This design was run with modified .lib files in place of the original ASAP7 PDK's. Gate delays, capacitances and power were changed (see the excerpt below), so these are not the results of the original ASAP7. The PDK's .lef, .gds and wire RC files are unchanged.

## src/rtl/exu_dispatch_pkg.sv

```systemverilog
// rtl/exu_dispatch_pkg.sv - shared widths, opcodes and FSM state type for the dispatch slice
package exu_dispatch_pkg;

    localparam int ALUOP_WIDTH = 4;
    localparam int BRSEL_WIDTH = 3;

    localparam logic [ALUOP_WIDTH-1:0] ALUOP_ADD = 4'd0;
    localparam logic [ALUOP_WIDTH-1:0] ALUOP_SUB = 4'd1;

    typedef enum logic [1:0] {
        IDLE  = 2'd0,
        ISSUE = 2'd1,
        WB    = 2'd2
    } disp_state_e;

    // Branch-type instructions write back the link address, everything else the ALU result.
    function automatic logic [63:0] wb_result(input logic [BRSEL_WIDTH-1:0] brsel,
                                              input logic [63:0]            pc,
                                              input logic [63:0]            alu_out);
        return (brsel != '0) ? pc + 64'd4 : alu_out;
    endfunction

endpackage

```

## src/rtl/exu_dispatch_watchdog.sv

```systemverilog
// rtl/exu_dispatch_watchdog.sv - exu_watchdog: counts enabled cycles, flags the last allowed one
module exu_watchdog #(
    parameter int TIMEOUT_CYCLES = 64
) (
    input  logic clk,
    input  logic rst,
    input  logic enable_i,
    input  logic clear_i,
    output logic expired_o
);

    localparam int CW = $clog2(TIMEOUT_CYCLES + 1);

    logic [CW-1:0] cnt_q, cnt_d;

    // Expiry marks the TIMEOUT_CYCLES-th enabled cycle so the owner can leave on that edge.
    assign expired_o = enable_i && (cnt_q == CW'(TIMEOUT_CYCLES - 1));

    always_comb begin
        cnt_d = cnt_q;
        if (clear_i) begin
            cnt_d = '0;
        end else if (enable_i && !expired_o) begin
            cnt_d = cnt_q + CW'(1);
        end
    end

    always_ff @(posedge clk or posedge rst) begin
        if (rst) begin
            cnt_q <= '0;
        end else begin
            cnt_q <= cnt_d;
        end
    end

endmodule

```

## src/rtl/exu_dispatch.sv

```systemverilog
// rtl/exu_dispatch.sv - single-issue dispatch between decode, execution unit and writeback
// Optional ISSUE watchdog enabled by defining EXU_DISPATCH_TIMEOUT_EN.
module exu_dispatch
    import exu_dispatch_pkg::*;
#(
    parameter int TIMEOUT_CYCLES = 64
) (
    input  logic                   clk,
    input  logic                   rst,
    input  logic                   in_valid,
    output logic                   in_ready,
    input  logic [63:0]            in_a,
    input  logic [63:0]            in_b,
    input  logic [63:0]            in_pc,
    input  logic [63:0]            in_sext,
    input  logic [ALUOP_WIDTH-1:0] in_aluop,
    input  logic [BRSEL_WIDTH-1:0] in_brsel,
    input  logic [4:0]             in_rd,
    input  logic                   in_wen,
    output logic                   exu_valid,
    output logic [63:0]            exu_a,
    output logic [63:0]            exu_b,
    output logic [63:0]            exu_pc,
    output logic [63:0]            exu_sext,
    output logic [ALUOP_WIDTH-1:0] exu_aluop,
    output logic [BRSEL_WIDTH-1:0] exu_brsel,
    input  logic [63:0]            exu_alu_out,
    input  logic [63:0]            exu_br_out,
    input  logic                   exu_redirect,
    input  logic                   exu_finish,
    output logic                   wb_valid,
    input  logic                   wb_ready,
    output logic [63:0]            wb_data,
    output logic [4:0]             wb_rd,
    output logic                   wb_wen,
    output logic                   redirect_valid,
    output logic [63:0]            redirect_pc,
    output logic                   timeout_err
);

    disp_state_e state_q, state_d;

    logic [63:0]            a_q, b_q, pc_q, sext_q;
    logic [ALUOP_WIDTH-1:0] aluop_q;
    logic [BRSEL_WIDTH-1:0] brsel_q;
    logic [4:0]             rd_q;
    logic                   wen_q;
    logic [63:0]            wb_data_q;
    logic                   redir_q;
    logic [63:0]            redir_pc_q;

    logic accept;
    logic issue_done;
    logic wd_expired;

    // in_ready is gated by rst so it only rises once reset is released.
    assign in_ready   = (state_q == IDLE) && !rst;
    assign accept     = in_valid && in_ready;
    assign issue_done = (state_q == ISSUE) && exu_finish;

`ifdef EXU_DISPATCH_TIMEOUT_EN
    logic timeout_q;

    exu_watchdog #(
        .TIMEOUT_CYCLES(TIMEOUT_CYCLES)
    ) u_watchdog (
        .clk      (clk),
        .rst      (rst),
        .enable_i (state_q == ISSUE),
        .clear_i  (state_q != ISSUE),
        .expired_o(wd_expired)
    );

    always_ff @(posedge clk or posedge rst) begin
        if (rst) begin
            timeout_q <= 1'b0;
        end else if ((state_q == ISSUE) && !exu_finish && wd_expired) begin
            timeout_q <= 1'b1;
        end
    end

    assign timeout_err = timeout_q;
`else
    logic unused_cfg;

    assign unused_cfg  = (TIMEOUT_CYCLES > 0);
    assign wd_expired  = 1'b0;
    assign timeout_err = 1'b0;
`endif

    always_comb begin
        state_d = state_q;
        case (state_q)
            IDLE: begin
                if (accept) state_d = ISSUE;
            end
            ISSUE: begin
                // A finish landing on the expiry cycle still completes normally.
                if (exu_finish) begin
                    state_d = wen_q ? WB : IDLE;
                end else if (wd_expired) begin
                    state_d = IDLE;
                end
            end
            WB: begin
                if (wb_ready) state_d = IDLE;
            end
            default: state_d = IDLE;
        endcase
    end

    always_ff @(posedge clk or posedge rst) begin
        if (rst) begin
            state_q    <= IDLE;
            a_q        <= '0;
            b_q        <= '0;
            pc_q       <= '0;
            sext_q     <= '0;
            aluop_q    <= '0;
            brsel_q    <= '0;
            rd_q       <= '0;
            wen_q      <= 1'b0;
            wb_data_q  <= '0;
            redir_q    <= 1'b0;
            redir_pc_q <= '0;
        end else begin
            state_q <= state_d;
            if (accept) begin
                a_q     <= in_a;
                b_q     <= in_b;
                pc_q    <= in_pc;
                sext_q  <= in_sext;
                aluop_q <= in_aluop;
                brsel_q <= in_brsel;
                rd_q    <= in_rd;
                wen_q   <= in_wen;
            end
            if (issue_done) begin
                wb_data_q <= wb_result(brsel_q, pc_q, exu_alu_out);
            end
            redir_q <= issue_done && exu_redirect;
            if (issue_done && exu_redirect) begin
                redir_pc_q <= exu_br_out;
            end
        end
    end

    assign exu_valid      = (state_q == ISSUE);
    assign exu_a          = a_q;
    assign exu_b          = b_q;
    assign exu_pc         = pc_q;
    assign exu_sext       = sext_q;
    assign exu_aluop      = aluop_q;
    assign exu_brsel      = brsel_q;
    assign wb_valid       = (state_q == WB);
    assign wb_data        = wb_data_q;
    assign wb_rd          = rd_q;
    assign wb_wen         = wen_q;
    assign redirect_valid = redir_q;
    assign redirect_pc    = redir_pc_q;

endmodule

```

## config.mk

```make
export PLATFORM = asap7
export DESIGN_NAME = exu_dispatch
export DESIGN_NICKNAME = d
export VERILOG_FILES = /design/src/rtl/exu_dispatch_pkg.sv /design/src/rtl/exu_dispatch_watchdog.sv /design/src/rtl/exu_dispatch.sv
export SDC_FILE = /design/constraint.sdc
export NUM_CORES = 1
export LEC_CHECK = 0
export ABC_AREA = 0
export BUFFER_PORTS_ARGS = -buffer_cell BUFx2_ASAP7_75t_R
export CORE_MARGIN = 1
export CORE_UTILIZATION = 30
export CORNER = WC
export CTS_BUF_LIST = BUFx4_ASAP7_75t_R BUFx8_ASAP7_75t_R
export CTS_CLUSTER_SIZE = 25
export DETAILED_ROUTE_END_ITERATION = 10
export PLACE_DENSITY = 0.55
export SYNTH_ARGS = -nofsm -noshare
export SYNTH_HDL_FRONTEND = slang
export SYNTH_SLANG_ARGS = --single-unit
export WC_NLDM_LIB_FILES = /design/modified/asap7sc7p5t_AO_RVT_SS_nldm_211120.lib /design/modified/asap7sc7p5t_INVBUF_RVT_SS_nldm_220122.lib /design/modified/asap7sc7p5t_OA_RVT_SS_nldm_211120.lib /design/modified/asap7sc7p5t_SIMPLE_RVT_SS_nldm_211120.lib /design/modified/asap7sc7p5t_SEQ_RVT_SS_nldm_220123.lib
```

## constraint.sdc

```tcl
# times in ps, capacitances in fF
create_clock -name clk -period 5680 [get_ports clk]
set_input_delay 284 -clock clk [delete_from_list [all_inputs] [get_ports clk]]
set_output_delay 284 -clock clk [all_outputs]
set_load 0.5 [all_outputs]
```

## asap7_excerpts/config.mk

```make
# Some lines of asap7/config.mk
# The design's config.mk overrides what is set with ?=.
export DONT_USE_CELLS          = *x1p*_ASAP7* *xp*_ASAP7*
export DONT_USE_CELLS          += SDF* ICG*
export IO_PLACER_H             ?= M4
export IO_PLACER_V             ?= M5
export MIN_ROUTING_LAYER       ?= M2
export MIN_CLK_ROUTING_LAYER   ?= M4
export MAX_ROUTING_LAYER       ?= M7
```

## asap7_excerpts/tech.lef

```lef
# Some lines of asap7/lef/asap7_tech_1x_201209.lef
LAYER M1
  TYPE ROUTING ;
  DIRECTION VERTICAL ;
  PITCH 0.036 ;
  WIDTH 0.018 ;
END M1
LAYER M2
  TYPE ROUTING ;
  DIRECTION HORIZONTAL ;
  WIDTH 0.018 ;
  PITCH 0.045 0.036 ;
END M2
LAYER M3
  TYPE ROUTING ;
  DIRECTION VERTICAL ;
  PITCH 0.036 ;
  WIDTH 0.018 ;
END M3
LAYER M4
  TYPE ROUTING ;
  DIRECTION HORIZONTAL ;
  PITCH 0.048 ;
  WIDTH 0.024 ;
END M4
LAYER M5
  TYPE ROUTING ;
  DIRECTION VERTICAL ;
  PITCH 0.048 ;
  WIDTH 0.024 ;
END M5
LAYER M6
  TYPE ROUTING ;
  DIRECTION HORIZONTAL ;
  PITCH 0.064 ;
  WIDTH 0.032 ;
END M6
LAYER M7
  TYPE ROUTING ;
  DIRECTION VERTICAL ;
  PITCH 0.064 ;
  WIDTH 0.032 ;
  TYPE ROUTING ;
  DIRECTION VERTICAL ;
END M7
# Some lines of asap7/lef/asap7sc7p5t_28_R_1x_220121a.lef
SITE asap7sc7p5t
  CLASS CORE ;
  SIZE 0.054 BY 0.270 ;
END asap7sc7p5t
```

## asap7_excerpts/setRC.tcl

```tcl
# Some lines of asap7/setRC.tcl
# Resistance in kohm and capacitance in fF, per um of wire. Final timing uses extracted values instead.
set_layer_rc -layer M2 -resistance 4.62311E-02 -capacitance 1.84542E-01
set_layer_rc -layer M3 -resistance 3.63251E-02 -capacitance 1.53955E-01
set_layer_rc -layer M4 -resistance 2.03083E-02 -capacitance 1.89434E-01
set_layer_rc -layer M5 -resistance 1.93005E-02 -capacitance 1.71593E-01
set_layer_rc -layer M6 -resistance 1.18619E-02 -capacitance 1.76146E-01
set_layer_rc -layer M7 -resistance 1.25311E-02 -capacitance 1.47030E-01
set_wire_rc -signal -resistance 3.23151E-02 -capacitance 1.73323E-01
set_wire_rc -clock -resistance 5.13971E-02 -capacitance 1.44549E-01
```

## asap7_excerpts/modified/cells.lib

```liberty
/* modified .lib: these are not the original PDK's values */
/* Excerpt of the modified library that the flow read. It holds, for a selection of cell families,
   the type with the most total area after synthesis (run 1). Some cells of the worst setup path
   after layout (run 1) are included. Some of that path's arcs have their delay table, with only the
   index points near the path's slews and loads. Of an arc's conditions, only those that set its
   delay on the path are kept. Further tables are examples, with their first few index points only.
   Units and nominal conditions, the same in each file, are given once. Other cells, attributes and
   tables are omitted. */
/* /design/modified/asap7sc7p5t_AO_RVT_SS_nldm_211120.lib (modified) */
library (asap7sc7p5t_AO_RVT_SS_nldm_211120) {
  delay_model : table_lookup;
  capacitive_load_unit (1,ff);
  leakage_power_unit : "1pW";
  time_unit : "1ps";
  voltage_unit : "1V";
  input_threshold_pct_fall : 50;
  input_threshold_pct_rise : 50;
  nom_voltage : 0.63;
  output_threshold_pct_fall : 50;
  output_threshold_pct_rise : 50;
  slew_lower_threshold_pct_fall : 10;
  slew_lower_threshold_pct_rise : 10;
  slew_upper_threshold_pct_fall : 90;
  slew_upper_threshold_pct_rise : 90;
  lu_table_template (delay_template_7x7_x1) {
    variable_1 : input_net_transition;
    variable_2 : total_output_net_capacitance;
  }
  cell (AO21x1_ASAP7_75t_R) {
    area : 0.08748;
    leakage_power () {
      value : 2696.51;
    }
    pin (Y) {
      direction : output;
      function : "(A1 * A2) + (B)";
      timing () {
        related_pin : "A1";
        timing_sense : positive_unate;
        timing_type : combinational;
        cell_rise (delay_template_7x7_x1) {
          index_1 ("5, 10");
          index_2 ("0.72, 1.44, 2.88");
          values ( \
            "25.5116, 30.9403, 40.9421", \
            "26.8171, 32.249, 42.2494" \
          );
        }
      }
    }
    pin (A1) {
      direction : input;
      capacitance : 0.565957;
    }
    pin (A2) {
      direction : input;
      capacitance : 0.581077;
    }
    pin (B) {
      direction : input;
      capacitance : 0.582055;
    }
  }
}
/* /design/modified/asap7sc7p5t_INVBUF_RVT_SS_nldm_220122.lib (modified) */
library (asap7sc7p5t_INVBUF_RVT_SS_nldm_211120) {
  lu_table_template (delay_template_7x7_x1) {
    variable_1 : input_net_transition;
    variable_2 : total_output_net_capacitance;
  }
  cell (BUFx2_ASAP7_75t_R) {
    area : 0.0729;
    leakage_power () {
      value : 3168.31;
    }
    pin (Y) {
      direction : output;
      function : "A";
      timing () {
        related_pin : "A";
        timing_sense : positive_unate;
        timing_type : combinational;
        cell_rise (delay_template_7x7_x1) {
          index_1 ("5, 10");
          index_2 ("1.44, 2.88, 5.76");
          values ( \
            "33.4377, 40.6956, 53.9306", \
            "36.0368, 43.3271, 56.4259" \
          );
        }
      }
    }
    pin (A) {
      direction : input;
      capacitance : 0.48624;
    }
  }
  cell (BUFx6f_ASAP7_75t_R) {
    area : 0.1458;
    pin (Y) {
      direction : output;
      function : "A";
      timing () {
        related_pin : "A";
        timing_sense : positive_unate;
        timing_type : combinational;
        cell_rise (delay_template_7x7_x1) {
          index_1 ("160, 320");
          index_2 ("46.08, 92.16, 184.32");
          values ( \
            "142.635, 210.559, 346.433", \
            "168.055, 235.891, 372.536" \
          );
        }
      }
    }
    pin (A) {
      direction : input;
      capacitance : 1.07447;
    }
  }
  cell (INVx1_ASAP7_75t_R) {
    area : 0.04374;
    leakage_power () {
      value : 1081.95;
    }
    pin (Y) {
      direction : output;
      function : "!A";
    }
    pin (A) {
      direction : input;
      capacitance : 0.584554;
    }
  }
  cell (INVx4_ASAP7_75t_R) {
    area : 0.08748;
    pin (Y) {
      direction : output;
      function : "!A";
      timing () {
        related_pin : "A";
        timing_sense : negative_unate;
        timing_type : combinational;
        cell_fall (delay_template_7x7_x1) {
          index_1 ("10, 20, 40");
          index_2 ("11.52, 23.04, 46.08, 92.16");
          values ( \
            "25.591, 43.2893, 78.8407, 149.71", \
            "30.5293, 48.3879, 83.945, 154.656", \
            "40.1864, 57.9741, 93.5756, 164.719" \
          );
        }
      }
    }
    pin (A) {
      direction : input;
      capacitance : 2.19265;
    }
  }
}
/* /design/modified/asap7sc7p5t_OA_RVT_SS_nldm_211120.lib (modified) */
library (asap7sc7p5t_OA_RVT_SS_nldm_211120) {
  lu_table_template (delay_template_7x7_x1) {
    variable_1 : input_net_transition;
    variable_2 : total_output_net_capacitance;
  }
  power_lut_template (power_template_7x7_x1) {
    variable_1 : input_transition_time;
    variable_2 : total_output_net_capacitance;
  }
  cell (OA21x2_ASAP7_75t_R) {
    area : 0.10206;
    leakage_power () {
      value : 3518.91;
    }
    pin (Y) {
      direction : output;
      function : "(A1 * B) + (A2 * B)";
      timing () {
        related_pin : "B";
        timing_sense : positive_unate;
        timing_type : combinational;
        when : "(A1 * !A2)";
        cell_rise (delay_template_7x7_x1) {
          index_1 ("20, 40, 80");
          index_2 ("1.44, 2.88");
          values ( \
            "46.1618, 53.7517", \
            "52.6456, 60.231", \
            "63.4585, 71.265" \
          );
        }
      }
      internal_power () {
        related_pin : "B";
        when : "(!A1 * A2)";
        rise_power (power_template_7x7_x1) {
          index_1 ("5, 10, 20");
          index_2 ("1.44, 2.88, 5.76");
          values ( \
            "0.167938, 0.175315, 0.182189", \
            "0.165588, 0.172706, 0.179697", \
            "0.161619, 0.168065, 0.175047" \
          );
        }
      }
    }
    pin (A1) {
      direction : input;
      capacitance : 0.702817;
    }
    pin (A2) {
      direction : input;
      capacitance : 0.743806;
    }
    pin (B) {
      direction : input;
      capacitance : 0.728303;
    }
  }
}
/* /design/modified/asap7sc7p5t_SIMPLE_RVT_SS_nldm_211120.lib (modified) */
library (asap7sc7p5t_SIMPLE_RVT_SS_nldm_211120) {
  lu_table_template (delay_template_7x7_x1) {
    variable_1 : input_net_transition;
    variable_2 : total_output_net_capacitance;
  }
  power_lut_template (power_template_7x7_x1) {
    variable_1 : input_transition_time;
    variable_2 : total_output_net_capacitance;
  }
  cell (AND2x2_ASAP7_75t_R) {
    area : 0.08748;
    leakage_power () {
      value : 3839.38;
    }
    pin (Y) {
      direction : output;
      function : "(A * B)";
    }
    pin (A) {
      direction : input;
      capacitance : 0.416171;
    }
    pin (B) {
      direction : input;
      capacitance : 0.456061;
    }
  }
  cell (AND3x1_ASAP7_75t_R) {
    area : 0.08748;
    pin (Y) {
      direction : output;
      function : "(A * B * C)";
      timing () {
        related_pin : "C";
        timing_sense : positive_unate;
        timing_type : combinational;
        cell_fall (delay_template_7x7_x1) {
          index_1 ("40, 80, 160, 320");
          index_2 ("2.88, 5.76");
          values ( \
            "40.1134, 52.6343", \
            "48.402, 61.0103", \
            "59.2352, 71.9355", \
            "72.9932, 85.8755" \
          );
        }
      }
    }
    pin (A) {
      direction : input;
      capacitance : 0.510261;
    }
    pin (B) {
      direction : input;
      capacitance : 0.475354;
    }
    pin (C) {
      direction : input;
      capacitance : 0.474619;
    }
  }
  cell (NAND2x1_ASAP7_75t_R) {
    area : 0.08748;
    leakage_power () {
      value : 1234.08;
    }
    pin (Y) {
      direction : output;
      function : "(!A) + (!B)";
      timing () {
        related_pin : "B";
        timing_sense : negative_unate;
        timing_type : combinational;
        cell_rise (delay_template_7x7_x1) {
          index_1 ("20, 40");
          index_2 ("1.44, 2.88");
          values ( \
            "33.9259, 48.4377", \
            "44.6693, 59.6182" \
          );
        }
      }
    }
    pin (A) {
      direction : input;
      capacitance : 1.24861;
    }
    pin (B) {
      direction : input;
      capacitance : 1.248;
    }
  }
  cell (NOR2x1_ASAP7_75t_R) {
    area : 0.08748;
    leakage_power () {
      value : 1609.51;
    }
    pin (Y) {
      direction : output;
      function : "(!A * !B)";
      timing () {
        related_pin : "A";
        timing_sense : negative_unate;
        timing_type : combinational;
        cell_rise (delay_template_7x7_x1) {
          index_1 ("5, 10, 20");
          index_2 ("0.72, 1.44, 2.88");
          values ( \
            "19.9409, 26.5906, 39.7447", \
            "22.2748, 28.9738, 42.182", \
            "26.3151, 33.0642, 46.3527" \
          );
        }
      }
    }
    pin (A) {
      direction : input;
      capacitance : 0.911999;
    }
    pin (B) {
      direction : input;
      capacitance : 0.926984;
    }
  }
  cell (OR2x2_ASAP7_75t_R) {
    area : 0.08748;
    leakage_power () {
      value : 4518.41;
    }
    pin (Y) {
      direction : output;
      function : "(A) + (B)";
      timing () {
        related_pin : "B";
        timing_sense : positive_unate;
        timing_type : combinational;
        cell_rise (delay_template_7x7_x1) {
          index_1 ("160, 320");
          index_2 ("1.44, 2.88");
          values ( \
            "73.2605, 80.0403", \
            "97.2063, 104.87" \
          );
        }
      }
      internal_power () {
        related_pin : "B";
        rise_power (power_template_7x7_x1) {
          index_1 ("5, 10, 20");
          index_2 ("1.44, 2.88, 5.76");
          values ( \
            "0.165753, 0.173379, 0.179935", \
            "0.163584, 0.170804, 0.177819", \
            "0.158326, 0.164956, 0.171749" \
          );
        }
      }
    }
    pin (A) {
      direction : input;
      capacitance : 0.548719;
    }
    pin (B) {
      direction : input;
      capacitance : 0.564712;
    }
  }
  cell (TIEHIx1_ASAP7_75t_R) {
    area : 0.04374;
    leakage_power () {
      value : 2.49403;
    }
    pin (H) {
      direction : output;
      function : "1";
    }
  }
  cell (XNOR2x2_ASAP7_75t_R) {
    area : 0.16038;
    leakage_power () {
      value : 5969.53;
    }
    pin (Y) {
      direction : output;
      function : "(A * B) + (!A * !B)";
      timing () {
        related_pin : "A";
        timing_sense : positive_unate;
        timing_type : combinational;
        when : "B";
        cell_rise (delay_template_7x7_x1) {
          index_1 ("5, 10");
          index_2 ("1.44, 2.88");
          values ( \
            "30.6146, 36.2645", \
            "31.8851, 37.5371" \
          );
        }
      }
    }
    pin (A) {
      direction : input;
      capacitance : 1.0285;
    }
    pin (B) {
      direction : input;
      capacitance : 0.979022;
    }
  }
}
/* /design/modified/asap7sc7p5t_SEQ_RVT_SS_nldm_220123.lib (modified) */
library (asap7sc7p5t_SEQ_RVT_SS_nldm_220123) {
  lu_table_template (delay_template_7x7) {
    variable_1 : input_net_transition;
    variable_2 : total_output_net_capacitance;
  }
  power_lut_template (passive_power_template_7x1) {
    variable_1 : input_transition_time;
  }
  cell (DFFASRHQNx1_ASAP7_75t_R) {
    area : 0.37908;
    leakage_power () {
      value : 6046.63;
    }
    pin (QN) {
      direction : output;
      function : "IQN";
      timing () {
        related_pin : "CLK";
        timing_sense : non_unate;
        timing_type : rising_edge;
        cell_rise (delay_template_7x7) {
          index_1 ("5, 10");
          index_2 ("0.72, 1.44, 2.88");
          values ( \
            "67.1159, 74.3523, 86.3517", \
            "68.7553, 76.0048, 88.0007" \
          );
        }
      }
    }
    pin (CLK) {
      direction : input;
      capacitance : 0.594555;
      internal_power () {
        when : "(!D * !RESETN * !SETN * !QN)";
        rise_power (passive_power_template_7x1) {
          index_1 ("5, 10");
          values ( \
            "0.263212, 0.261263" \
          );
        }
      }
    }
    pin (D) {
      direction : input;
      capacitance : 0.723101;
    }
    pin (RESETN) {
      direction : input;
      capacitance : 0.964514;
    }
    pin (SETN) {
      direction : input;
      capacitance : 1.40618;
    }
    ff (IQN,IQNN) {
      clear : "!SETN";
      clocked_on : "CLK";
      next_state : "!D";
      preset : "!RESETN";
    }
  }
}
```

Results with the modified .lib:
# After elaboration in Yosys (flattened, before gate mapping)
# Index checks and enable logic that the tools add are counted.
[word_totals]
register_bits = 400
input_bits = 403
[op_classes]
addsub = 1
n_eq_ne = 5
muxes = 6
reduce_logical = 8
[op_table]
columns = ["operator", "count"]
rows = [
  ["adder 64 x 3 -> 64 bit, second input constant", 1],
  ["2-to-1 mux 64 bit", 1],
  ["2-to-1 mux 2 bit", 4],
  ["one-hot mux 2 bit (3 select lines)", 1],
  ["logical AND 1 bit", 4],
  ["!= test 2 x 1 -> 1 bit, second input constant", 2],
  ["AND reduction 3 bit", 1],
  ["nonzero test 3 bit", 1],
  ["== test 2 x 1 -> 1 bit, second input constant", 1],
  ["== test 2 bit, second input constant", 1],
  ["logical NOT 2 bit", 1],
  ["!= test 2 bit, second input constant", 1],
  ["logical NOT 1 bit", 1],
]

# Longest topological paths before layout
# Gate-level depths: netlist (run 1).
[logic_depth]
word_depth = 5
mapped_depth = 11
mapped_depth_nobuf = 7

# Least setup slack after synthesis (run 1)
# OpenSTA, ideal clock, no wires.
[synth_timing]
path_kind = "input to register"
from = "input port rst"
to = "register a_q[42], in the netlist exu_a[42]"
setup_time_ps = 32.5
arrival_ps = 4342.4
t_required_ps = 5647.5
slack_ps = 1305.1
stages = 8
n_path_buf = 4
path_cell_list = "INVx1 AND3x1 BUFx2 AND2x2 BUFx2 BUFx2 BUFx2 OA21x2"
[synth_via]
elab_chain_cells = 3
[synth_lines]
columns = ["item", "line_no", "rtl"]
rows = [
  ["start, declared", "exu_dispatch.sv:9", "input logic rst,"],
  ["logical NOT 1 bit (no source line)", "n/a", ""],
  ["logical AND 1 bit", "exu_dispatch.sv:57", "assign in_ready = (state_q == IDLE) && !rst;"],
  ["named net in_ready", "exu_dispatch.sv:11", "output logic in_ready,"],
  ["logical AND 1 bit", "exu_dispatch.sv:58", "assign accept = in_valid && in_ready;"],
  ["end signal, assigned", "exu_dispatch.sv:129", "a_q <= in_a;"],
  ["end, declared", "exu_dispatch.sv:43", "logic [63:0] a_q, b_q, pc_q, sext_q;"],
]
# The timed path passes the listed nets, and every way through them passes these cells.
# A chain may end at the register's enable or synchronous reset.

# Final worst setup path (run 1)
[layout_timing]
from = "input port rst"
to = "register pc_q[25], in the netlist exu_pc[25]"
[layout_via]
elab_chain_cells = 3
[layout_lines]
columns = ["item", "line_no", "rtl"]
rows = [
  ["logical NOT 1 bit (no source line)", "n/a", ""],
  ["logical AND 1 bit", "exu_dispatch.sv:57", ""],
  ["logical AND 1 bit", "exu_dispatch.sv:58", ""],
  ["end signal, assigned", "exu_dispatch.sv:131", "pc_q <= in_pc;"],
  ["end, declared", "exu_dispatch.sv:43", ""],
]
# No other way between the ends.

# The excerpt's cells in the synthesized netlist (run 1)
[synth_cell_usage]
columns = ["cell_type", "count", "area_um2"]
rows = [
  ["DFFASRHQNx1", 400, 151.632],
  ["OA21x2", 345, 35.211],
  ["OR2x2", 283, 24.757],
  ["INVx1", 403, 17.627],
  ["AO21x1", 93, 8.136],
  ["BUFx2", 106, 7.727],
  ["XNOR2x2", 31, 4.972],
  ["NAND2x1", 19, 1.662],
  ["AND2x2", 15, 1.312],
  ["AND3x1", 12, 1.050],
  ["BUFx6f", 3, 0.437],
  ["NOR2x1", 3, 0.262],
  ["TIEHIx1", 1, 0.044],
  ["types not in the excerpt (20)", 147, 18.050],
  ["total", 1861, 272.879],
]

# Cell delays on the worst setup path of the routed design (run 1)
# With extracted wires. A load is pins plus wire; the timer also models wire resistance, so a delay can differ from the table's value at that load.
[layout_path_start]
path_kind = "input to register"
input_arrival_ps = 284.0
[layout_path_arcs]
columns = ["cell_type", "arc", "edge_in_out", "wire_delay_in_ps", "input_slew_ps", "fanout", "load_fF", "arc_delay_ps"]
rows = [
  ["BUFx2", "A->Y", "rise->rise", 0.1, 0.2, 1, 2.40, 35.7],
  ["INVx4", "A->Y", "rise->fall", 0.1, 32.2, 27, 30.13, 54.3],
  ["AND3x1", "C->Y", "fall->fall", 7.9, 118.4, 3, 3.21, 54.7],
  ["NAND2x1", "B->Y", "fall->rise", 0.8, 35.4, 2, 1.71, 45.0],
  ["BUFx3", "A->Y", "rise->rise", 0.1, 55.4, 41, 28.52, 127.7],
  ["BUFx6f", "A->Y", "rise->rise", 12.1, 210.5, 79, 56.98, 154.7],
  ["BUFx3", "A->Y", "rise->rise", 26.7, 228.4, 29, 21.73, 148.0],
  ["OR2x2", "B->Y", "rise->rise", 12.0, 166.2, 1, 0.88, 71.5],
  ["OA21x2", "B->Y", "rise->rise", 0.1, 22.9, 1, 1.05, 45.0],
]
[layout_path_end]
arrival_ps = 1080.6
t_required_ps = 5832.7
slack_ps = 4752.1

Results with the modified .lib:
==> results of run 1 <==
## power breakdown
| group | internal, mW | total [mW] | switching [mW] |
|---|---|---|---|
| clock network | 0.0333 | 0.0627 | 0.0290 |
| registers | 0.143 | 0.160 | 0.0148 |
| logic | 0.0915 | 0.166 | 0.0702 |
## flip-flops by register name, indices dropped and copies added (netlist names), 4 cells and up
name / count
exu_sext: 64
exu_aluop: 4
redirect_pc: 64
exu_pc: 64
wb_data: 64
exu_a: 64
wb_rd: 5
exu_b: 64
## final timing paths
check	depth (start not counted)	start	slack, ps	end
setup / recovery	9	rst	4752	exu_pc[25]$_DFFE_PP0P_
min in group asynchronous	2	rst	144	exu_a[31]$_DFFE_PP0P_
hold / removal	1	wb_data[1]$_DFFE_PP0P_	79	wb_data[1]$_DFFE_PP0P_
max in group asynchronous	6	rst	4771	redirect_pc[51]$_DFFE_PP0P_
setup reg to reg	8	exu_pc[5]$_DFFE_PP0P_	4807	wb_data[55]$_DFFE_PP0P_
hold reg to reg	1	wb_data[1]$_DFFE_PP0P_	79	wb_data[1]$_DFFE_PP0P_
## per-stage QoR
step / util [%] / power [mW] / setup slack, ps / std cells / hold WS [ps]
floorplan: - / 0.272 / 1305 / 2260 / 75.8
global placement: 39.0 / 0.327 / 4591 / 3261 / 78.8
detailed placement: 39.0 / 0.328 / 4581 / 3261 / 80.0
CTS: 40.4 / 0.390 / 4777 / 3361 / 79.9
global route: 40.4 / 0.402 / 4730 / 3361 / 83.3
finish: 40.4 / 0.388 / 4752 / 3361 / 79.1
## area by class of cell
class / instances / area, µm² / area share (%)
Multi-Input combinational cell: 945 / 95.0 / 26.0
Clock buffer: 61 / 10.7 / 2.92
Inverter: 403 / 17.7 / 4.84
Timing Repair Buffer: 834 / 62.4 / 17.1
Tap cell: 278 / 8.11 / 2.22
Clock inverter: 39 / 2.00 / 0.547
Tie cell: 401 / 17.5 / 4.81
Sequential cell: 400 / 152 / 41.5
## cell usage after synthesis (2+ instances only)
cell / count / share of area, %
INVx1: 403 / 6.5
DFFASRHQNx1: 400 / 56
OA21x2: 345 / 13
OR2x2: 283 / 9.1
BUFx2: 106 / 2.8
AO21x1: 93 / 3.0
OR3x1: 32 / 1.0
XNOR2x2: 31 / 1.8
OAI21x1: 20 / 0.85
NAND2x1: 19 / 0.61
AND2x2: 15 / 0.48
OA211x2: 15 / 0.64
OA222x2: 15 / 0.96
OR4x1: 13 / 0.49
AND3x1: 12 / 0.38
AOI21x1: 10 / 0.43
AO221x1: 8 / 0.43
AO22x1: 8 / 0.38
AO222x2: 6 / 0.38
OA22x2: 6 / 0.32
BUFx6f: 3 / 0.16
NOR2x1: 3 / 0.096
XNOR2x1: 3 / 0.19
OR4x2: 2 / 0.085
OR5x1: 2 / 0.085
## worst max-delay path, stage by stage
cell,delay (ps)
BUFx2,36
INVx4,54
AND3x1,55
NAND2x1,45
BUFx3,128
BUFx6f,155
BUFx3,148
OR2x2,72
OA21x2,45
## cells in the final DEF, fill, tap and decap left out
cell and count:
AND2x2 15, AND3x1 12, AO21x1 93, AO221x1 8, AO222x2 6, AO22x1 8
AO32x1 1, AOI21x1 10, AOI22x1 1, BUFx2 802, BUFx3 13, BUFx6f 19
BUFx8 61, DFFASRHQNx1 400, INVx1 427, INVx2 10, INVx3 2, INVx4 3
NAND2x1 19, NOR2x1 3, OA211x2 15, OA21x2 345, OA222x2 15, OA22x2 6
OAI21x1 20, OR2x2 283, OR3x1 32, OR3x2 1, OR4x1 13, OR4x2 2
OR5x1 2, TIEHIx1 400, TIELOx1 1, XNOR2x1 3, XNOR2x2 31, XOR2x2 1
## metal layers
layer / share of wire (%) / routed length (µm) / up-vias
M7: 0 / 0 / -
M6: 0 / 0 / 0
M5: 6.5 / 590 / 2
M4: 17 / 1520 / 444
M3: 41 / 3660 / 1846
M2: 36 / 3270 / 12100
M1: - / - / 7787
## logic make-up after synthesis
family | Yosys count | synth area share, %
buffers and inverters | 514 | 9.58
and+or+nand+nor | 382 | 12.4
AOI/OAI and AO/OA | 528 | 20.4
xor gates and xnor gates | 35 | 2.07
other | 2 | 0.0321
DFF | 400 | 55.6
==> impl_metrics.tcl, run 1 <==
set metrics [dict create \
    postCtsSetupBuffers 0 \
    stdcell_area_um2 365 \
    portBuffers 803 \
    seq_area_frac_synth_pct 55.6 \
    status "complete, no violations" \
    routed_via_density 6.59 \
    tightest_slew_ps 276 \
    fin_crit_sh_pct 16.3 \
    cts_tree "done" \
    routabilityCongestion 0.593 \
    grt_pass1_wl_mm 12.9 \
    drt-wirelength-per-cell_um 2.69 \
    maxCapViolCount 0 \
    grt_pass1_vias 20800 \
    dieArea_um2 1030 \
    cp.required_ps 5833 \
    fmax_mhz 1080 \
    die-height_um 32.2 \
    dr.pass1.iters 5 \
    ys.flop_type "DFFASRHQNx1" \
    p_leak_nw 5850 \
    synthArstFlopShare_pct 100 \
    fp-row-count 111 \
    clockBufferDepth 3 \
    slew_headroom_pct 13.8 \
    fin_skew_ps 14.0 \
    areaGrowthSynthToFinish_pct 33.8 \
    critical_path_peak_fanout 79 \
    synth.avg_cell_area_um2 0.147 \
    dp_hpwl_mm 7.12 \
    vdd_ir_drop_max_mv 0.271 \
    holdCritPathClass "flop to flop" \
    fp.dieW_um 32.2 \
    end_kind "flop" \
    syn-instance-count 1861 \
    cts-root-buf "BUFx8" \
    fin_tns_setup_ps 0 \
    setup_viol 0 \
    cts.reportedPaths.clkPinSlew_ps 31 \
    power_density_nw_per_um2 1060 \
    grt_start_max_net_pins 80 \
    drtIter0Drc 367 \
    track_usage_pct 10.2 \
    grt-busiest-layer "M2" \
    rsz0062_at_grt "no" \
    place_area_um2 352 \
    cts_resized 0 \
    htree_levels 2 \
    use_m4_pct 6.73 \
    crit_arrival_ps 1081 \
    final_hold_viol_count 0 \
    grt_util_m3_pct 17.5 \
    cts_hold_buf 0 \
    layout-drive-gt1-share_pct 52.9 \
    grt_overflow_total 0 \
    clkSinkCount 400 \
    final.fill_count 4570 \
    nNetsFinal 3449 \
    dr_total_vias 22100 \
    coreArea_um2 903 \
    worst_setup_path_start_kind "input pin" \
    critical_path_class "input pin to flop" \
    slew_violations 0 \
    drt.antenna.violating_nets 0 \
    yosysWarnings 1 \
    wirelength_mm 9.03 \
    synth_seq_cells 400 \
    grtUsagem2_pct 22.9 \
    cts_buffers 61 \
    period_minus_slack_ps 928 \
    initial_utilization_pct 30.2 \
    drc 0 \
    antenna_cells 0 \
    synth_cell_types 33 \
    clock_latency_ps 191 \
    syn_area_um2 273 \
    pin_count 805 \
]
No activity file was read; power rests on OpenSTA's default activity.
==> run 2, diff against run 1 <==
--- a/config.mk
+++ b/config.mk
@@ -13,7 +13,7 @@
 export CTS_BUF_LIST = BUFx4_ASAP7_75t_R BUFx8_ASAP7_75t_R
 export CTS_CLUSTER_SIZE = 25
 export DETAILED_ROUTE_END_ITERATION = 10
-export PLACE_DENSITY = 0.55
+export PLACE_DENSITY = 0.57
 export SYNTH_ARGS = -nofsm -noshare
 export SYNTH_HDL_FRONTEND = slang
 export SYNTH_SLANG_ARGS = --single-unit
==> constraint.sdc (replaced) <==
# times in ps, capacitances in fF
create_clock -name clk -period 770 [get_ports clk]
set_input_delay 38.5 -clock clk [delete_from_list [all_inputs] [get_ports clk]]
set_output_delay 38.5 -clock clk [all_outputs]
set_load 0.5 [all_outputs]
Results with the modified .lib:
==> impl_metrics.tcl, run 2 (synthesized netlist as in run 1, its figures left out) <==
set metrics [dict create \
    htree_levels 2 \
    postCtsSetupBuffers 0 \
    setup_viol 0 \
    fin_tns_setup_ps 0 \
    p_clk_share_pct 15.4 \
    pwr-share-comb_pct 46.1 \
    grt_overflow_total 0 \
    fin_skew_ps 14.7 \
    slew_headroom_pct 9.17 \
    critical_path_class "flop to flop" \
    intPower_mw 2.12 \
    dr_total_vias 27300 \
    antenna_cells 0 \
    fin_crit_sh_pct 96.1 \
    most-common-layout-cells "BUFx2, INVx1, DFFASRHQNx1, TIEHIx1, OA21x2" \
    clock_latency_ps 191 \
    wl_m2_mm 3.32 \
    cts_buffers 61 \
    areaGrowthSynthToFinish_pct 66.3 \
    wl_m4_mm 1.66 \
    routed_via_density 5.99 \
    coreArea_um2 903 \
    drt.antenna.violating_nets 0 \
    tightest_slew_ps 291 \
    initial_utilization_pct 30.2 \
    vdd_ir_drop_max_mv 1.69 \
    pin_count 805 \
    critical_path_peak_fanout 13 \
    end_kind "flop" \
    cts_tree "done" \
    cts.reportedPaths.clkPinSlew_ps 32 \
    drtIter0Drc 398 \
    layout.cells.non_filler 4568 \
    slew_violations 0 \
    clockBufferDepth 3 \
    cts-root-buf "BUFx8" \
    grt_pass1_vias 23300 \
    p_leak_nw 7970 \
    switching_share_pct 29.5 \
    drc 0 \
    holdWs_ps 16.9 \
    track_usage_pct 10.8 \
    pre_cts_ws_ps 28.6 \
    utilization_pct 50.3 \
    grt_pass1_wl_mm 13.9 \
    dp_hpwl_mm 7.08 \
    die-height_um 32.2 \
    fin_ws_ps 29.9 \
    fmax_mhz 1350 \
    holdCritPathClass "input pin to flop" \
    rsz0062_at_grt "no" \
    power.total_mw 3.02 \
    final_common_cell "BUFx2" \
    seqPwrFrac_pct 38.5 \
    switchingPower_mw 0.890 \
    stdcell_area_um2 454 \
    worst_setup_path_start_kind "flop" \
    cp.required_ps 947 \
    crit_arrival_ps 917 \
    grt_start_max_net_pins 66 \
    final_hold_viol_count 0 \
    fp-row-count 111 \
    placedCellCount 3285 \
    status "complete, no violations" \
    layout-drive-gt1-share_pct 66.0 \
    dieArea_um2 1030 \
    portBuffers 803 \
    ff2ff_setup_slack_ps 30 \
    wirelength_mm 9.90 \
    routabilityCongestion 0.577 \
    dr_wl_m3_mm 4.45 \
    dr.pass1.iters 4 \
    drt-wirelength-per-cell_um 2.17 \
    maxCapViolCount 0 \
    fp.dieW_um 32.2 \
    nNetsFinal 4656 \
    power_density_nw_per_um2 6650 \
    period_minus_slack_ps 740 \
    clkSinkCount 400 \
    place_area_um2 355 \
]
run 2: path summary, 6_finish.rpt:
check / startpoint / endpoint / depth (start not counted)
max in group asynchronous: rst / exu_b[4]$_DFFE_PP0P_ / 7
setup / recovery: exu_pc[4]$_DFFE_PP0P_ / wb_data[60]$_DFFE_PP0P_ / 8
hold / removal: exu_alu_out[8] / wb_data[8]$_DFFE_PP0P_ / 5
setup reg to reg: exu_pc[4]$_DFFE_PP0P_ / wb_data[60]$_DFFE_PP0P_ / 8
min in group asynchronous: rst / wb_data[0]$_DFFE_PP0P_ / 5
hold reg to reg: wb_data[2]$_DFFE_PP0P_ / wb_data[2]$_DFFE_PP0P_ / 1
run 2: per-layer routing:
layer | track usage, % | up-vias | share of wire, %
M2 | 23.0 | 14500 | 34
M4 | 7.26 | 458 | 17
M5 | 3.41 | 6 | 4.7
M1 | - | 10200 | -
M6 | 0 | 0 | 0.071
M3 | 20.0 | 2140 | 45
M7 | 0 | - | 0
run 2: power by group through the flow:
stage	clock (mW)	combinational, mW	sequential (mW)
finish	0.464	1.39	1.16
global route	0.490	1.46	1.17
CTS	0.469	1.34	1.16
detailed placement	0	1.22	1.18
global placement	0	1.22	1.17
floorplan	0	0.773	1.17
run 2: repair_timing:
| action | in CTS | in global routing |
|---|---|---|
| hold buffers | 679 | 504 |
| hold endpoints to repair | 449 | 204 |
| resized for setup | 0 | 1 |
| setup endpoints to repair | 0 | 3 |
run 2: final cells by class:
cell class | instances | area (µm²)
Inverter | 403 | 18.1
Tap cell | 278 | 8.11
Clock buffer | 61 | 10.7
Timing Repair Buffer | 2041 | 151
Clock inverter | 39 | 2.01
Fill cell | 4512 | 449
Tie cell | 401 | 17.5
Multi-Input combinational cell | 945 | 95.0
Sequential cell | 400 | 152
run 2: worst max-delay path, stage by stage, from the launching register on:
cell and delay [ps]:
DFFASRHQNx1 93, OR5x1 97, OR4x2 117, OR3x1 74
OR3x2 112, OR3x1 82, AND2x2 35, AO222x2 64
BUFx2 45
==> run 3, diff against run 2 <==
--- a/config.mk
+++ b/config.mk
@@ -14,6 +14,7 @@
 export CTS_CLUSTER_SIZE = 25
 export DETAILED_ROUTE_END_ITERATION = 10
 export PLACE_DENSITY = 0.57
+export REMOVE_ABC_BUFFERS = 1
 export SYNTH_ARGS = -nofsm -noshare
 export SYNTH_HDL_FRONTEND = slang
 export SYNTH_SLANG_ARGS = --single-unit
Results with the modified .lib:
==> impl_metrics.tcl, run 3 (synthesized netlist as in run 1, its figures left out) <==
set metrics [dict create \
    status "complete, no violations" \
    drtIter0Drc 440 \
    grt_pass1_vias 23400 \
    r2r_cells 8 \
    cts_resized 0 \
    grt_pass1_wl_mm 13.8 \
    final_common_cell "BUFx2" \
    stdcell_area_um2 456 \
    critical_path_peak_fanout 13 \
    coreArea_um2 903 \
    r2r-start "exu_pc[4]$_DFFE_PP0P_" \
    routed_via_density 6.02 \
    initial_utilization_pct 30.2 \
    cts.reportedPaths.clkPinSlew_ps 31 \
    clkSinkCount 400 \
    dr.pass1.iters 4 \
    fin_ws_ps 11.0 \
    postCtsSetupBuffers 0 \
    clockBufferDepth 3 \
    clock_latency_ps 192 \
    grtUsagem2_pct 23.3 \
    min_to "exu_pc[12]$_DFFE_PP0P_" \
    fin_crit_sh_pct 98.6 \
    layout-drive-gt1-share_pct 66.4 \
    place_area_um2 356 \
    setup_viol 0 \
    portBuffers 803 \
    critical_path_class "flop to flop" \
    routabilityCongestion 0.589 \
    holdCritPathClass "input pin to flop" \
    grt_util_m3_pct 19.6 \
    cts-root-buf "BUFx8" \
    p_leak_nw 8080 \
    pre_cts_ws_ps 44.8 \
    worst_setup_path_start_kind "flop" \
    cp.required_ps 929 \
    cts_hold_buf 681 \
    tightest_slew_ps 246 \
    power_density_nw_per_um2 6610 \
    hold_start "in_pc[12]" \
    vdd_ir_drop_max_mv 1.81 \
    rsz0062_at_grt "no" \
    antenna_cells 0 \
    drc 0 \
    holdWs_ps 15.6 \
    crit_arrival_ps 918 \
    wirelength_mm 9.84 \
    slew_violations 0 \
    nNetsFinal 4684 \
    end_kind "flop" \
    r2r_end "wb_data[61]$_DFFE_PP0P_" \
    maxCapViolCount 0 \
    most-common-layout-cells "BUFx2, INVx1, DFFASRHQNx1, TIEHIx1, OA21x2" \
    ff2ff_setup_slack_ps 11 \
    drt.antenna.violating_nets 0 \
    period_minus_slack_ps 759 \
    final_hold_viol_count 0 \
    fin_skew_ps 14.2 \
    pin_count 805 \
    fp.dieW_um 32.2 \
    grt_start_max_net_pins 63 \
    use_m4_pct 7.24 \
    die-height_um 32.2 \
    htree_levels 2 \
    track_usage_pct 10.8 \
    grt_overflow_total 0 \
    cts_tree "done" \
    critPathLaunch "exu_pc[4]$_DFFE_PP0P_" \
    areaGrowthSynthToFinish_pct 67.1 \
    hold_depth 5 \
    fmax_mhz 1320 \
    dr_total_vias 27600 \
    cts_buffers 61 \
    grt-busiest-layer "M2" \
    drt-wirelength-per-cell_um 2.14 \
    fp-row-count 111 \
    slew_headroom_pct 23.0 \
    dp_hpwl_mm 7.10 \
    dieArea_um2 1030 \
    fin_tns_setup_ps 0 \
]
-- run 3: changes by cell type in the layout (fill, tap and decap cells not counted), moves of 2 or more --
cell,previous run,this run
INVx3,2,0
INVx2,3,11
BUFx2,1985,2001
INVx1,432,424
BUFx6f,20,31
-- run 3: final cells by class --
type                    instances  area (µm²)
flip-flops and latches        400         152
well taps                     278        8.11
tie cells                     401        17.5
multi-input cells             945        95.0
clock buffers                  61        10.7
fillers                      4487         447
clock inverters                34        1.69
inverters                     403        17.7
repair buffers               2069         154
-- run 3: worst max-delay path: stages, from the launching register on --
cell and delay [ps]:
DFFASRHQNx1 94, OR5x1 102, OR4x1 118, OR3x1 75, OR3x2 113, OR3x1 81, XNOR2x1 23, OA222x2 69
BUFx2 43
-- run 3: worst max-delay path by stage --
stage,endpoint,cells past startpoint
after global placement,wb_data[55]$_DFFE_PP0P_,7
after CTS,wb_data[62]$_DFFE_PP0P_,8
final,wb_data[61]$_DFFE_PP0P_,8
after detailed placement,wb_data[55]$_DFFE_PP0P_,7
after floorplan,exu_a[0]$_DFFE_PP0P_,5
after global routing,wb_data[63]$_DFFE_PP0P_,8
-- run 3: routing by layer --
| metal | vias up | wire length [µm] |
|---|---|---|
| M6 | 0 | 9 |
| M3 | 2263 | 4390 |
| M5 | 10 | 414 |
| M2 | 14700 | 3360 |
| M7 | - | 0 |
| M4 | 423 | 1670 |
| M1 | 10300 | - |
-- run 3: power breakdown --
part / internal, mW / leakage, nW / switching, mW / total, mW
sequential: 1.06 / 1610 / 0.103 / 1.16
clock: 0.243 / 364 / 0.212 / 0.456
combinational: 0.821 / 6110 / 0.569 / 1.40
total: 2.12 / 8080 / 0.884 / 3.01
-- run 3: metrics by stage --
step,power (mW),util (%),std cells
6_report,3.01,50.5,4591
2_1_floorplan,2.05,-,2149
5_1_grt,3.12,50.5,4591
3_3_place_gp,2.40,39.4,3297
3_5_place_dp,2.40,39.4,3297
4_1_cts,2.97,46.3,4073
